### config.mk
export PLATFORM = ihp-sg13g2
export DESIGN_NAME = powlib_ipmemtest
export DESIGN_NICKNAME = d
export VERILOG_FILES = /design/src/rtl/powlib_ipmemtest.sv
export SDC_FILE = /design/constraint.sdc
export NUM_CORES = 1
export LEC_CHECK = 0
export BUFFER_PORTS_ARGS = -buffer_cell sg13g2_buf_2
export CAP_MARGIN = 20
export CORE_ASPECT_RATIO = 0.7
export CORE_MARGIN = 22
export CORE_UTILIZATION = 55
export CTS_CLUSTER_DIAMETER = 40
export DETAILED_ROUTE_END_ITERATION = 7
export HOLD_SLACK_MARGIN = 0.05
export MAX_ROUTING_LAYER = Metal4
export PLACE_DENSITY = 0.81
export SLEW_MARGIN = 10
export SYNTH_ARGS = -nofsm -noshare
export SYNTH_HDL_FRONTEND = slang
export SYNTH_SLANG_ARGS = --single-unit
### constraint.sdc
create_clock -name clk -period 5.7 [get_ports clk]
set_input_delay 1.14 -clock clk [delete_from_list [all_inputs] [get_ports clk]]
set_output_delay 1.14 -clock clk [all_outputs]
set_load 0.01 [all_outputs]
### src/rtl/powlib_ipmemtest.sv
// powlib_ipmemtest
//   Memory self-test master for a powlib IP-packet memory. On a start pulse it
//   writes a seeded pattern to words B_BASE..B_BASE+B_SIZE, then reads them all
//   back. At most MAXOUT reads are kept in flight. Every response is checked
//   against the pattern, and mismatches are counted. Responses may return in
//   any order, because each one carries its word index in its return address.
//
// Ports
//   clk       in   sole clock, rising edge
//   rst       in   synchronous reset, active low
//   start     in   one-cycle pulse, begins a test when idle
//   wrdata    out  request packet {op, be, data}
//   wraddr    out  request word address
//   wrvld     out  request valid
//   wrrdy     in   request ready
//   rddata    in   response packet {op, be, data}
//   rdaddr    in   response (return) address
//   rdvld     in   response valid
//   rdrdy     out  response ready (READ and DRAIN only)
//   busy      out  test in progress
//   done      out  test finished, sticky until next start
//   pass      out  finished with zero mismatches
//   errcnt    out  mismatch count, saturating
//   firsterr  out  word address of first mismatch

`ifndef POWLIB_BW
`define POWLIB_BW 8
`endif
`ifndef POWLIB_OPW
`define POWLIB_OPW 4
`endif
`ifndef POWLIB_OP_WRITE
`define POWLIB_OP_WRITE 4'h0
`endif
`ifndef POWLIB_OP_READ
`define POWLIB_OP_READ 4'h1
`endif

module powlib_ipmemtest #(
    parameter int          B_BPD  = 2,
    parameter logic [15:0] B_BASE = 16'h5555,
    parameter logic [15:0] B_SIZE = 16'h0010,
    parameter logic [15:0] B_RET  = 16'h0000,
    parameter logic [15:0] SEED   = 16'hA5C3,
    parameter int          MAXOUT = 4,
    localparam int B_AW  = `POWLIB_BW*B_BPD,
    localparam int B_DW  = `POWLIB_BW*B_BPD,
    localparam int B_BEW = B_BPD,
    localparam int B_OPW = `POWLIB_OPW,
    localparam int B_WW  = B_DW+B_BEW+B_OPW
) (
    input  logic            clk,
    input  logic            rst,
    input  logic            start,
    output logic [B_WW-1:0] wrdata,
    output logic [B_AW-1:0] wraddr,
    output logic            wrvld,
    input  logic            wrrdy,
    input  logic [B_WW-1:0] rddata,
    input  logic [B_AW-1:0] rdaddr,
    input  logic            rdvld,
    output logic            rdrdy,
    output logic            busy,
    output logic            done,
    output logic            pass,
    output logic [15:0]     errcnt,
    output logic [B_AW-1:0] firsterr
);

    localparam logic [B_AW-1:0]  L_BASE   = B_AW'(B_BASE);
    localparam logic [B_AW-1:0]  L_SIZE   = B_AW'(B_SIZE);
    localparam logic [B_AW-1:0]  L_RET    = B_AW'(B_RET);
    localparam logic [B_DW-1:0]  L_SEED   = B_DW'(SEED);
    localparam logic [B_BEW-1:0] L_BE_ALL = '1;
    localparam logic [B_OPW-1:0] L_OP_WR  = B_OPW'(`POWLIB_OP_WRITE);
    localparam logic [B_OPW-1:0] L_OP_RD  = B_OPW'(`POWLIB_OP_READ);
    localparam logic [3:0]       L_MAXOUT = 4'(MAXOUT);

    typedef enum logic [2:0] {
        S_IDLE,
        S_WRITE,
        S_READ,
        S_DRAIN,
        S_DONE
    } state_t;

    state_t r_state;
    state_t w_next;

    logic [B_AW-1:0] r_idx;
    logic [3:0]      r_out;
    logic [15:0]     r_errcnt;
    logic [B_AW-1:0] r_firsterr;
    logic            r_done;
    logic            r_pass;

    logic [B_AW-1:0]  w_reqaddr;
    logic             w_wrvld;
    logic             w_wrxfer;
    logic             w_rdreq;
    logic             w_rdrdy;
    logic             w_rdxfer;
    logic             w_last;
    logic [B_AW-1:0]  w_respidx;
    logic [B_OPW-1:0] w_respop;
    logic [B_DW-1:0]  w_respdata;
    logic [B_DW-1:0]  w_expdata;
    logic             w_mismatch;
    logic [B_OPW-1:0] w_reqop;
    logic [B_DW-1:0]  w_reqfield;
    logic             w_unused_be;

    assign w_reqaddr = L_BASE + r_idx;
    assign w_last    = (r_idx == L_SIZE);

    // Reads are throttled purely by the outstanding count. The count only
    // rises on an accepted request, so a presented request is never withdrawn.
    assign w_wrvld  = (r_state == S_WRITE) ||
                      ((r_state == S_READ) && (r_out != L_MAXOUT));
    assign w_wrxfer = w_wrvld && wrrdy;
    assign w_rdreq  = w_wrxfer && (r_state == S_READ);
    assign w_rdrdy  = (r_state == S_READ) || (r_state == S_DRAIN);
    assign w_rdxfer = rdvld && w_rdrdy;

    // The return address encodes the word index, so out-of-order responses
    // can be checked without tracking request order.
    assign w_respidx   = rdaddr - L_RET;
    assign w_respop    = rddata[B_WW-1 -: B_OPW];
    assign w_respdata  = rddata[B_DW-1:0];
    assign w_expdata   = B_DW'(L_BASE + w_respidx) ^ L_SEED;
    assign w_mismatch  = w_rdxfer &&
                         ((w_respop != L_OP_WR) || (w_respdata != w_expdata));
    assign w_unused_be = ^rddata[B_DW +: B_BEW];

    always_comb begin
        w_reqop    = L_OP_WR;
        w_reqfield = B_DW'(w_reqaddr) ^ L_SEED;
        if (r_state == S_READ) begin
            w_reqop    = L_OP_RD;
            w_reqfield = B_DW'(L_RET + r_idx);
        end
    end

    always_comb begin
        w_next = r_state;
        case (r_state)
            S_IDLE:  if (start) w_next = S_WRITE;
            S_WRITE: if (w_wrxfer && w_last) w_next = S_READ;
            S_READ:  if (w_wrxfer && w_last) w_next = S_DRAIN;
            S_DRAIN: if (r_out == 4'd0) w_next = S_DONE;
            S_DONE:  w_next = S_IDLE;
            default: w_next = S_IDLE;
        endcase
    end

    always_ff @(posedge clk) begin
        if (!rst) begin
            r_state <= S_IDLE;
        end else begin
            r_state <= w_next;
        end
    end

    always_ff @(posedge clk) begin
        if (!rst) begin
            r_idx      <= '0;
            r_out      <= '0;
            r_errcnt   <= '0;
            r_firsterr <= '0;
            r_done     <= 1'b0;
            r_pass     <= 1'b0;
        end else if ((r_state == S_IDLE) && start) begin
            r_idx      <= '0;
            r_out      <= '0;
            r_errcnt   <= '0;
            r_firsterr <= '0;
            r_done     <= 1'b0;
            r_pass     <= 1'b0;
        end else begin
            if (w_wrxfer) begin
                r_idx <= w_last ? '0 : r_idx + 1'b1;
            end

            if (w_rdreq && !w_rdxfer) begin
                r_out <= r_out + 4'd1;
            end else if (!w_rdreq && w_rdxfer) begin
                r_out <= r_out - 4'd1;
            end

            // errcnt saturates and never returns to zero mid-test, so a zero
            // count marks the first mismatch.
            if (w_mismatch) begin
                if (r_errcnt != 16'hFFFF) begin
                    r_errcnt <= r_errcnt + 16'd1;
                end
                if (r_errcnt == 16'd0) begin
                    r_firsterr <= L_BASE + w_respidx;
                end
            end

            if ((r_state == S_DRAIN) && (r_out == 4'd0)) begin
                r_done <= 1'b1;
                r_pass <= (r_errcnt == 16'd0);
            end
        end
    end

    assign wrvld    = w_wrvld;
    assign wraddr   = w_reqaddr;
    assign wrdata   = {w_reqop, L_BE_ALL, w_reqfield};
    assign rdrdy    = w_rdrdy;
    assign busy     = (r_state == S_WRITE) || (r_state == S_READ) ||
                      (r_state == S_DRAIN);
    assign done     = r_done;
    assign pass     = r_pass;
    assign errcnt   = r_errcnt;
    assign firsterr = r_firsterr;

endmodule

==> metrics.md, run 1 <==
| Metric | Value |
|---|---|
| Worst setup path start | `rdaddr[7]` |
| Clk sinks | `57` |
| Crit share post-route | `59.5%` |
| Status | `finished with violations` |
| Die ar. | `27,100 um^2` |
| Worst Clk Skew | `12.6 ps` |
| Area of the core | `14,100 um^2` |
| DR vias | `4,236` |
| Commonest non-fill, non-tap cell in the layout | `buf_2` |
| Vias per cell | `5.84` |
| Hold/Removal Path Class | `flip-flop to flip-flop` |
| Worst slew pin tran | `356 ps` |
| Die H | `144 um` |
| Antenna diodes | `0` |
| CP Class | `primary input to flip-flop` |
| Peak supply drop | `1710 uV` |
| CTS Hold Bufs | `0` |
| # Post-CTS Setup Buffers | `0` |
| Area taken by multi-input logic gates | `4370 um^2` |
| Placed instance area | `8950 um^2` |
| Overall Global Routing Usage | `12.5%` |
| Fin nets | `763` |
| Mapped cell area | `7930 um^2` |
| Cts bufs inserted | `17` |
| Non-Filler Cell Area, Final | `9740 um^2` |
| Fmax | `295 MHz` |
| Yosys reg bits | `57` |
| Max-Cap Viols | `0` |
| Max-fanout violation count | `1` |
| Initial antenna violation count | `0` |
| Mux cell area share after synthesis | `0.686%` |
| Synthesis-to-layout area growth | `22.8%` |
| Static leakage | `0.327 uW` |
| Root buffer cell | `buf_8` |
| Largest family of logic cells by synthesized area | `simple AND/OR/NAND/NOR gates` |
| Post-Place Cells | `701` |
| RSZ-0062 raised after global routing | `false` |
| Routed WL | `18,000 um` |
| Cells after Synth | `556` |
| Routed wire per std cell | `24.9 um` |
| Final core utilization | `69.3%` |
| HP Start | `done` |
| RD Place Congestion | `0.675` |
| Sequential cell area | `2790 um^2` |
| Post-cts sizing count | `0` |
| CP Launch Type | `primary input` |
| Fin Hold WS | `295 ps` |
| FP Rows | `26` |
| Distinct cells, synth | `36` |
| First-pass GRT wire length | `28,500 um` |
| Iter 0 DRT Violations | `249` |
| R2r startpoint | `errcnt[2]` |
| IO Count | `118` |
| Failing checks | `fanout limit` |
| Crit path capture type | `flip-flop` |
| Clock Latency Late Sink | `290 ps` |
| Initial core utilization | `56.4%` |
| # setup viols final | `0` |
| Fillers | `716` |
| Max-slew violations | `0` |
| Post-synthesis sequential area ratio | `35.2%` |
| Xor/xnor cell area share of the yosys netlist | `13.4%` |
| Min Tclk post-route | `3390 ps` |
| Commonest non-fill, non-tap cells in the layout | `buf_2 (110), tiehi (59), dfrbpq_1 (57), nor2_1 (48), o21ai_1 (44)` |
| Complex-gate fraction of the synthesized area | `14.4%` |
| Vias in the first global route | `4,335` |
| CP required | `5850 ps` |
| Antenna-violating nets left | `0` |
| YS warnings | `1` |
| Post-DP HPWL | `14,600 um` |
| Arrival time at the worst endpoint | `3550 ps` |
| Drt first pass iters | `4` |
| Syn Area/Cell | `14.3 um^2` |
| Tapcell count | `0` |
| Grt ovf | `0` |
| DRC | `0` |
| H-tree Lvls | `4` |
| Share of post-route cells with drive strength above 1 | `18.5%` |
| Rel. slew slack | `85.8%` |
| CTS tree | `done` |
| Max Buffers Root-to-Sink | `2` |
| Worst Path Max Fanout | `8` |
| Hold Violations, Final | `0` |
| Fin Setup TNS | `0 ps` |
| Pin count of the biggest net entering global routing | `17` |
| Post-synthesis simple-gate area fraction | `26.7%` |
| Post-route insts no fill | `725` |
| Die W | `188 um` |
| Pwr/cell area | `123 nW/um^2` |
| IO Port Bufs | `110` |
| CTS clock-pin slew for the worst setup and hold paths | `30 ps` |
==> flip-flops by register name (all words and copies together), names as in the netlist <==
signal and flops:
firsterr 16, done 1, errcnt 16, r_state 3
r_out 4, r_idx 16, pass 1
==> cell families after synthesis <==
logic type | count (synthesis)
AO/OA/AOI/OAI | 114
multiplexers | 3
XOR/XNOR | 73
AND/OR/NAND/NOR | 230
buffers and inverters | 77
other | 2
flip-flops | 57
==> path summary, 6_finish.rpt <==
check                                  end  slack, ps  cells past startpoint
worst max-delay path            errcnt[13]       2310                     15
worst min-delay path                  done        290                      2
worst max register to register   errcnt[4]       3790                     10
worst min register to register        done        290                      2
==> metal layers <==
metal	vias to the layer above	wire [um]	global-route usage, %
Metal5	-	0	-
Metal4	0	486	0
Metal3	107	7780	13.9
Metal2	1919	9770	23.0
Metal1	2210	-	-
==> worst max-delay path, cell delays in order <==
cell and delay (ps):
buf_2 70, buf_1 140, or2_1 170, a221oi_1 160, a21oi_2 100, xnor2_1 150, or4_1 230, nor3_1 200
and4_1 290, buf_1 150, buf_1 160, buf_1 180, buf_1 190, o21ai_1 120, a21oi_1 90
==> area by class of cell <==
class	count	share of cell area (%)
Clock buffer	17	7.70
Clock inverter	7	0.391
Sequential cell	57	28.7
Timing Repair Buffer	141	12.6
Tie cell	62	4.62
Multi-Input combinational cell	420	44.9
Inverter	21	1.17
==> stage by stage <==
stage | setup slack [ps] | power (uW)
finish | 2310 | 1200
global route | 2150 | 1230
CTS | 2340 | 1200
detailed placement | 2050 | 620
global placement | 2180 | 617
floorplan | 3070 | 599
==> Yosys cell counts <==
cell      number  area share, %
nand2b_1      13            1.5
a21oi_2        4           0.73
buf_4         11            2.0
nor3_1        12            1.4
buf_16         1           0.57
nor2b_2        1           0.16
a21oi_1       42            4.8
or4_1          5           0.92
nand3b_1       5           0.80
nand3_1       21            2.4
xor2_1        30            5.5
or3_1         14            2.2
or2_1          8           0.92
a221oi_1       7            1.3
nand2_1       43            3.9
and4_1         2           0.37
buf_2          9            1.0
nand4_1       19            2.6
nor2b_1        5           0.57
a22oi_1        8            1.1
nor4_1        15            2.1
tiehi          1          0.092
inv_1         21            1.4
and3_1         5           0.80
xnor2_1       43            7.9
buf_1         29            2.7
mux2_1         3           0.69
and2_1        12            1.4
dfrbpq_1      57             35
nor2_2         1           0.14
nor2_1        48            4.4
tielo          1          0.092
buf_8          6            1.8
o21ai_1       44            5.0
a21o_1         9            1.4
nand2_2        1           0.14
==> report_power, final <==
| group | total (uW) | internal (uW) | switching (uW) |
|---|---|---|---|
| logic | 73.5 | 29.2 | 44.2 |
| registers | 543 | 543 | 0.767 |
| clock network | 580 | 422 | 157 |
Power figures use the tool's default switching activity.
==> inputs of run 2 (changes only) <==
--- a/config.mk
+++ b/config.mk
@@ -9,12 +9,12 @@
 export CAP_MARGIN = 20
 export CORE_ASPECT_RATIO = 0.7
 export CORE_MARGIN = 22
-export CORE_UTILIZATION = 55
+export CORE_UTILIZATION = 50
 export CTS_CLUSTER_DIAMETER = 40
 export DETAILED_ROUTE_END_ITERATION = 7
 export HOLD_SLACK_MARGIN = 0.05
 export MAX_ROUTING_LAYER = Metal4
-export PLACE_DENSITY = 0.81
+export PLACE_DENSITY = 0.77
 export SLEW_MARGIN = 10
 export SYNTH_ARGS = -nofsm -noshare
 export SYNTH_HDL_FRONTEND = slang
==> constraint.sdc (replaced) <==
create_clock -name clk -period 3 [get_ports clk]
set_input_delay 0.6 -clock clk [delete_from_list [all_inputs] [get_ports clk]]
set_output_delay 0.6 -clock clk [all_outputs]
set_load 0.01 [all_outputs]
==> run 2 against run 1 <==
The run still ends with fanout limit unresolved. Clock skew is essentially flat. Wire length shrank 1.9%. Via count is essentially flat. Flip-flop and latch count is the same.
==> metrics.md, run 2 (synthesis results as in run 1) <==
| Metric | Value |
|---|---|
| Max-Cap Viols | `0` |
| Min Tclk post-route | `2670 ps` |
| Pin count of the biggest net entering global routing | `17` |
| Share of post-route cells with drive strength above 1 | `18.5%` |
| CTS Hold Bufs | `0` |
| RD Place Congestion | `0.683` |
| Vias in the first global route | `4,311` |
| Overall Global Routing Usage | `11.5%` |
| Post-cts sizing count | `0` |
| Max-fanout violation count | `1` |
| DRC | `0` |
| Initial antenna violation count | `0` |
| Synthesis-to-layout area growth | `23.1%` |
| # Post-CTS Setup Buffers | `0` |
| CTS tree | `done` |
| IO Count | `118` |
| Hold Violations, Final | `0` |
| Peak supply drop | `10,400 uV` |
| CP Class | `flip-flop to primary output` |
| Fin nets | `766` |
| Die H | `149 um` |
| Fin Setup TNS | `0 ps` |
| CP endpoint | `wrdata[15]` |
| # setup viols final | `0` |
| Commonest non-fill, non-tap cell in the layout | `buf_2` |
| Placed instance area | `8970 um^2` |
| Iter 0 DRT Violations | `205` |
| Worst slew pin tran | `386 ps` |
| FP Rows | `27` |
| Setup slack, reg-to-reg | `1090 ps` |
| Initial core utilization | `51.7%` |
| Static leakage | `0.399 uW` |
| Cells on worst reg2reg path | `9` |
| Tapcell count | `0` |
| Antenna diodes | `0` |
| CTS clock-pin slew for the worst setup and hold paths | `30 ps` |
| Sequential cell area | `2790 um^2` |
| CP Launch Type | `flip-flop` |
| Clock Latency Late Sink | `290 ps` |
| Crit-path cells | `a21o_1, a21oi_2, o21ai_1, a21oi_2, o21ai_1, a21oi_2, nor2b_2, nor3_1, xor2_1, buf_2` |
| Vias per cell | `5.82` |
| Fmax | `374 MHz` |
| Rel. slew slack | `84.6%` |
| RSZ-0062 raised after global routing | `false` |
| First-pass GRT wire length | `27,800 um` |
| Post-DP HPWL | `14,500 um` |
| Max Buffers Root-to-Sink | `2` |
| Clk sinks | `57` |
| Root buffer cell | `buf_8` |
| Most Frequent Cell on Critical Path | `a21oi_2` |
| IO Port Bufs | `110` |
| Pwr/cell area | `232 nW/um^2` |
| DR vias | `4,240` |
| Grt ovf | `0` |
| Die ar. | `29,100 um^2` |
| CP peak stage delay | `280 ps` |
| Crit share post-route | `89.0%` |
| Worst Path Max Fanout | `6` |
| Arrival time at the worst endpoint | `2070 ps` |
| CP max-delay cell | `dfrbpq_1` |
| Area of the core | `15,300 um^2` |
| Drt first pass iters | `5` |
| Commonest non-fill, non-tap cells in the layout | `buf_2 (111), tiehi (59), dfrbpq_1 (57), nor2_1 (48), o21ai_1 (44)` |
| Routed WL | `17,700 um` |
| CP required | `2400 ps` |
| Worst R2R End | `r_idx[15]` |
| Worst Clk Skew | `12.4 ps` |
| Max-slew violations | `0` |
| Status | `finished with violations` |
| H-tree Lvls | `4` |
| Failing checks | `fanout limit` |
| Cts bufs inserted | `17` |
| R2r startpoint | `r_out[0]` |
| Worst setup path start | `r_idx[1]` |
| Area taken by multi-input logic gates | `4370 um^2` |
| Non-Filler Cell Area, Final | `9760 um^2` |
| Crit path capture type | `primary output` |
| Routed wire per std cell | `24.3 um` |
| Fillers | `841` |
| Antenna-violating nets left | `0` |
| Die W | `195 um` |
| Hold/Removal Path Class | `flip-flop to flip-flop` |
## run 2: changes by cell type in the layout (fill, tap and decap cells not counted)
cell	before	now
buf_2	110	111
buf_1	31	33
## run 2: metal layers
metal | part of all wire [%] | up-vias | routed length (um) | track usage, %
Metal1 | - | 2214 | - | -
Metal2 | 53 | 1868 | 9330 | 20.5
Metal5 | 0 | - | 0 | -
Metal4 | 4.1 | 0 | 719 | 0.458
Metal3 | 43 | 158 | 7650 | 13.0
## run 2: cell type report
class	instances	area share (%)
timing repair buffer	144	12.8
clock inverter	7	0.390
tie	62	4.61
multi-input combinational	420	44.8
clock buffer	17	7.68
sequential	57	28.6
inverter	21	1.17
## run 2: where the power goes
part           internal [uW]  total (uW)  switching [uW]
sequential              1030        1030            1.47
combinational           55.7         139            83.4
clock                    802        1090             289
total                   1890        2260             374
## run 2: worst min-delay path by stage
stage / slack [ps] / cells after the start / to / start
after floorplan: 300 / 2 / done / done
after global placement: 290 / 2 / done / done
after detailed placement: 290 / 2 / done / done
after CTS: 310 / 2 / firsterr[13] / firsterr[13]
after global routing: 330 / 2 / firsterr[4] / firsterr[4]
final: 310 / 2 / firsterr[2] / firsterr[2]
## run 2: metrics by stage
step	worst slack, ps	util (%)	hold WS (ps)	total power [uW]	std cells
global placement	358	58.5	286	1170	704
global route	117	63.7	332	2330	728
finish	330	63.7	308	2260	728
CTS	349	63.7	306	2280	728
floorplan	906	-	295	1140	616
detailed placement	286	58.5	295	1180	704
## run 2: worst max-delay path: cells and delay by family, from the launching register on
kind / cells / cell delay, ps
compound gates: 6 / 1120
xor+xnor: 1 / 100
buf+inv: 1 / 100
flops: 1 / 280
simple gates: 2 / 180
==> inputs of run 3 (changes only) <==
--- a/config.mk
+++ b/config.mk
@@ -8,7 +8,7 @@
 export BUFFER_PORTS_ARGS = -buffer_cell sg13g2_buf_2
 export CAP_MARGIN = 20
 export CORE_ASPECT_RATIO = 0.7
-export CORE_MARGIN = 22
+export CORE_MARGIN = 25
 export CORE_UTILIZATION = 50
 export CTS_CLUSTER_DIAMETER = 40
 export DETAILED_ROUTE_END_ITERATION = 7
==> run 3 against run 2 <==
Sequential share of layout area increased by 0.069 points. Non-clock buffer count decreased by 3. Die area increased by 7.2%. Register-to-register slack got worse by 70 ps. Fmax increased by 0.27%. Setup slack improved by 7.2 ps. Cell count decreased by 0.41%. The run still ends with fanout limit unresolved. Critical endpoint unchanged.
==> metrics.md, run 3 (synthesis results as in run 1) <==
| Metric | Value |
|---|---|
| Status | `finished with violations` |
| Failing checks | `fanout limit` |
| Arrival time at the worst endpoint | `2060 ps` |
| DR vias | `4,252` |
| Fmax | `375 MHz` |
| Vias per cell | `5.86` |
| Metal3 Routed Length | `8000 um` |
| Drt first pass iters | `4` |
| FP Rows | `27` |
| First-pass GRT wire length | `28,500 um` |
| Die W | `201 um` |
| Fin nets | `763` |
| Initial core utilization | `51.9%` |
| CTS Hold Bufs | `0` |
| CP endpoint | `wrdata[15]` |
| Root buffer cell | `buf_8` |
| Crit path capture type | `primary output` |
| Min Tclk post-route | `2660 ps` |
| Iter 0 DRT Violations | `290` |
| Clock Latency Late Sink | `290 ps` |
| Grt ovf | `0` |
| DRC | `0` |
| R2r startpoint | `errcnt[2]` |
| # Post-CTS Setup Buffers | `0` |
| Rel. slew slack | `85.8%` |
| CP required | `2400 ps` |
| Post-DP HPWL | `14,900 um` |
| Routed wire per std cell | `25.2 um` |
| Vias in the first global route | `4,351` |
| Max Buffers Root-to-Sink | `2` |
| CTS tree | `done` |
| Sequential cell area | `2790 um^2` |
| Cts bufs inserted | `17` |
| Initial antenna violation count | `0` |
| Worst R2R End | `errcnt[6]` |
| Overall Global Routing Usage | `11.0%` |
| Fillers | `816` |
| CP Class | `flip-flop to primary output` |
| Commonest non-fill, non-tap cell in the layout | `buf_2` |
| Metal2 wire length | `9890 um` |
| Die ar. | `31,200 um^2` |
| Hold/Removal Path Class | `flip-flop to flip-flop` |
| Share of post-route cells with drive strength above 1 | `18.5%` |
| Pin count of the biggest net entering global routing | `17` |
| Crit share post-route | `88.8%` |
| Pwr Total | `2270 uW` |
| Cells on worst reg2reg path | `10` |
| Area of the core | `15,300 um^2` |
| Worst Path Max Fanout | `6` |
| Static leakage | `0.400 uW` |
| H-tree Lvls | `4` |
| Max-slew violations | `0` |
| Tapcell count | `0` |
| Pwr/cell area | `233 nW/um^2` |
| Final core utilization | `63.7%` |
| Fin Setup TNS | `0 ps` |
| Synthesis-to-layout area growth | `22.8%` |
| Max-Cap Viols | `0` |
| Die H | `155 um` |
| CP Launch Type | `flip-flop` |
| Post-cts sizing count | `0` |
| Peak supply drop | `4340 uV` |
| Hold Violations, Final | `0` |
| Worst Clk Skew | `9.42 ps` |
| # setup viols final | `0` |
| Antenna diodes | `0` |
| CTS clock-pin slew for the worst setup and hold paths | `30 ps` |
| WL Metal4 | `416 um` |
| Clk sinks | `57` |
| RD Place Congestion | `0.649` |
| IO Count | `118` |
| Antenna-violating nets left | `0` |
| RSZ-0062 raised after global routing | `false` |
| Commonest non-fill, non-tap cells in the layout | `buf_2 (110), tiehi (59), dfrbpq_1 (57), nor2_1 (48), o21ai_1 (44)` |
| Worst slew pin tran | `357 ps` |
| Area taken by multi-input logic gates | `4370 um^2` |
| Routed WL | `18,300 um` |
| IO Port Bufs | `110` |
| Max-fanout violation count | `1` |
| Setup slack, reg-to-reg | `1020 ps` |
| Worst setup path start | `r_idx[1]` |
-- run 3: changes by cell type in the layout (fill, tap and decap cells not counted) --
cell	delta
buf_1	-2
buf_2	-1
-- run 3: worst min-delay path by stage --
| stage | endpoint | depth (start not counted) | startpoint | slack [ps] |
|---|---|---|---|---|
| after CTS | done | 2 | done | 300 |
| after global placement | done | 2 | done | 280 |
| after floorplan | done | 2 | done | 300 |
| final | done | 2 | done | 290 |
| after detailed placement | done | 2 | done | 290 |
| after global routing | done | 2 | done | 310 |
-- run 3: per-stage QoR --
stage	cell area, um^2	instances	hold WS (ps)	setup WS, ps
floorplan	8370	616	295	906
global placement	8950	701	283	351
detailed placement	8950	701	292	253
CTS	9740	725	299	306
global route	9740	725	311	128
finish	9740	725	291	337
-- run 3: critical path: stages, from the launching register on --
cell and delay (ps):
dfrbpq_1 270, a21o_1 200, a21oi_2 120, o21ai_1 240, a21oi_2 170, o21ai_1 260, a21oi_2 140, nor2b_2 110
nor3_1 70, xor2_1 100, buf_2 100
-- run 3: routing by layer --
layer   track usage, %  part of all wire (%)
Metal4               0                   2.3
Metal2            20.1                    54
Metal3            12.4                    44
Metal5               -                     0
-- run 3: report_power, final --
group,total (uW),switching (uW),internal [uW]
clock network,1100,298,803
logic,139,83.4,55.4
registers,1030,1.36,1030
-- run 3: cell type report --
class,count,area share (%)
multi-input cells,420,44.9
flip-flops and latches,57,28.7
repair buffers,141,12.6
clock buffers,17,7.70
tie cells,62,4.62
inverters,21,1.17
clock inverters,7,0.391
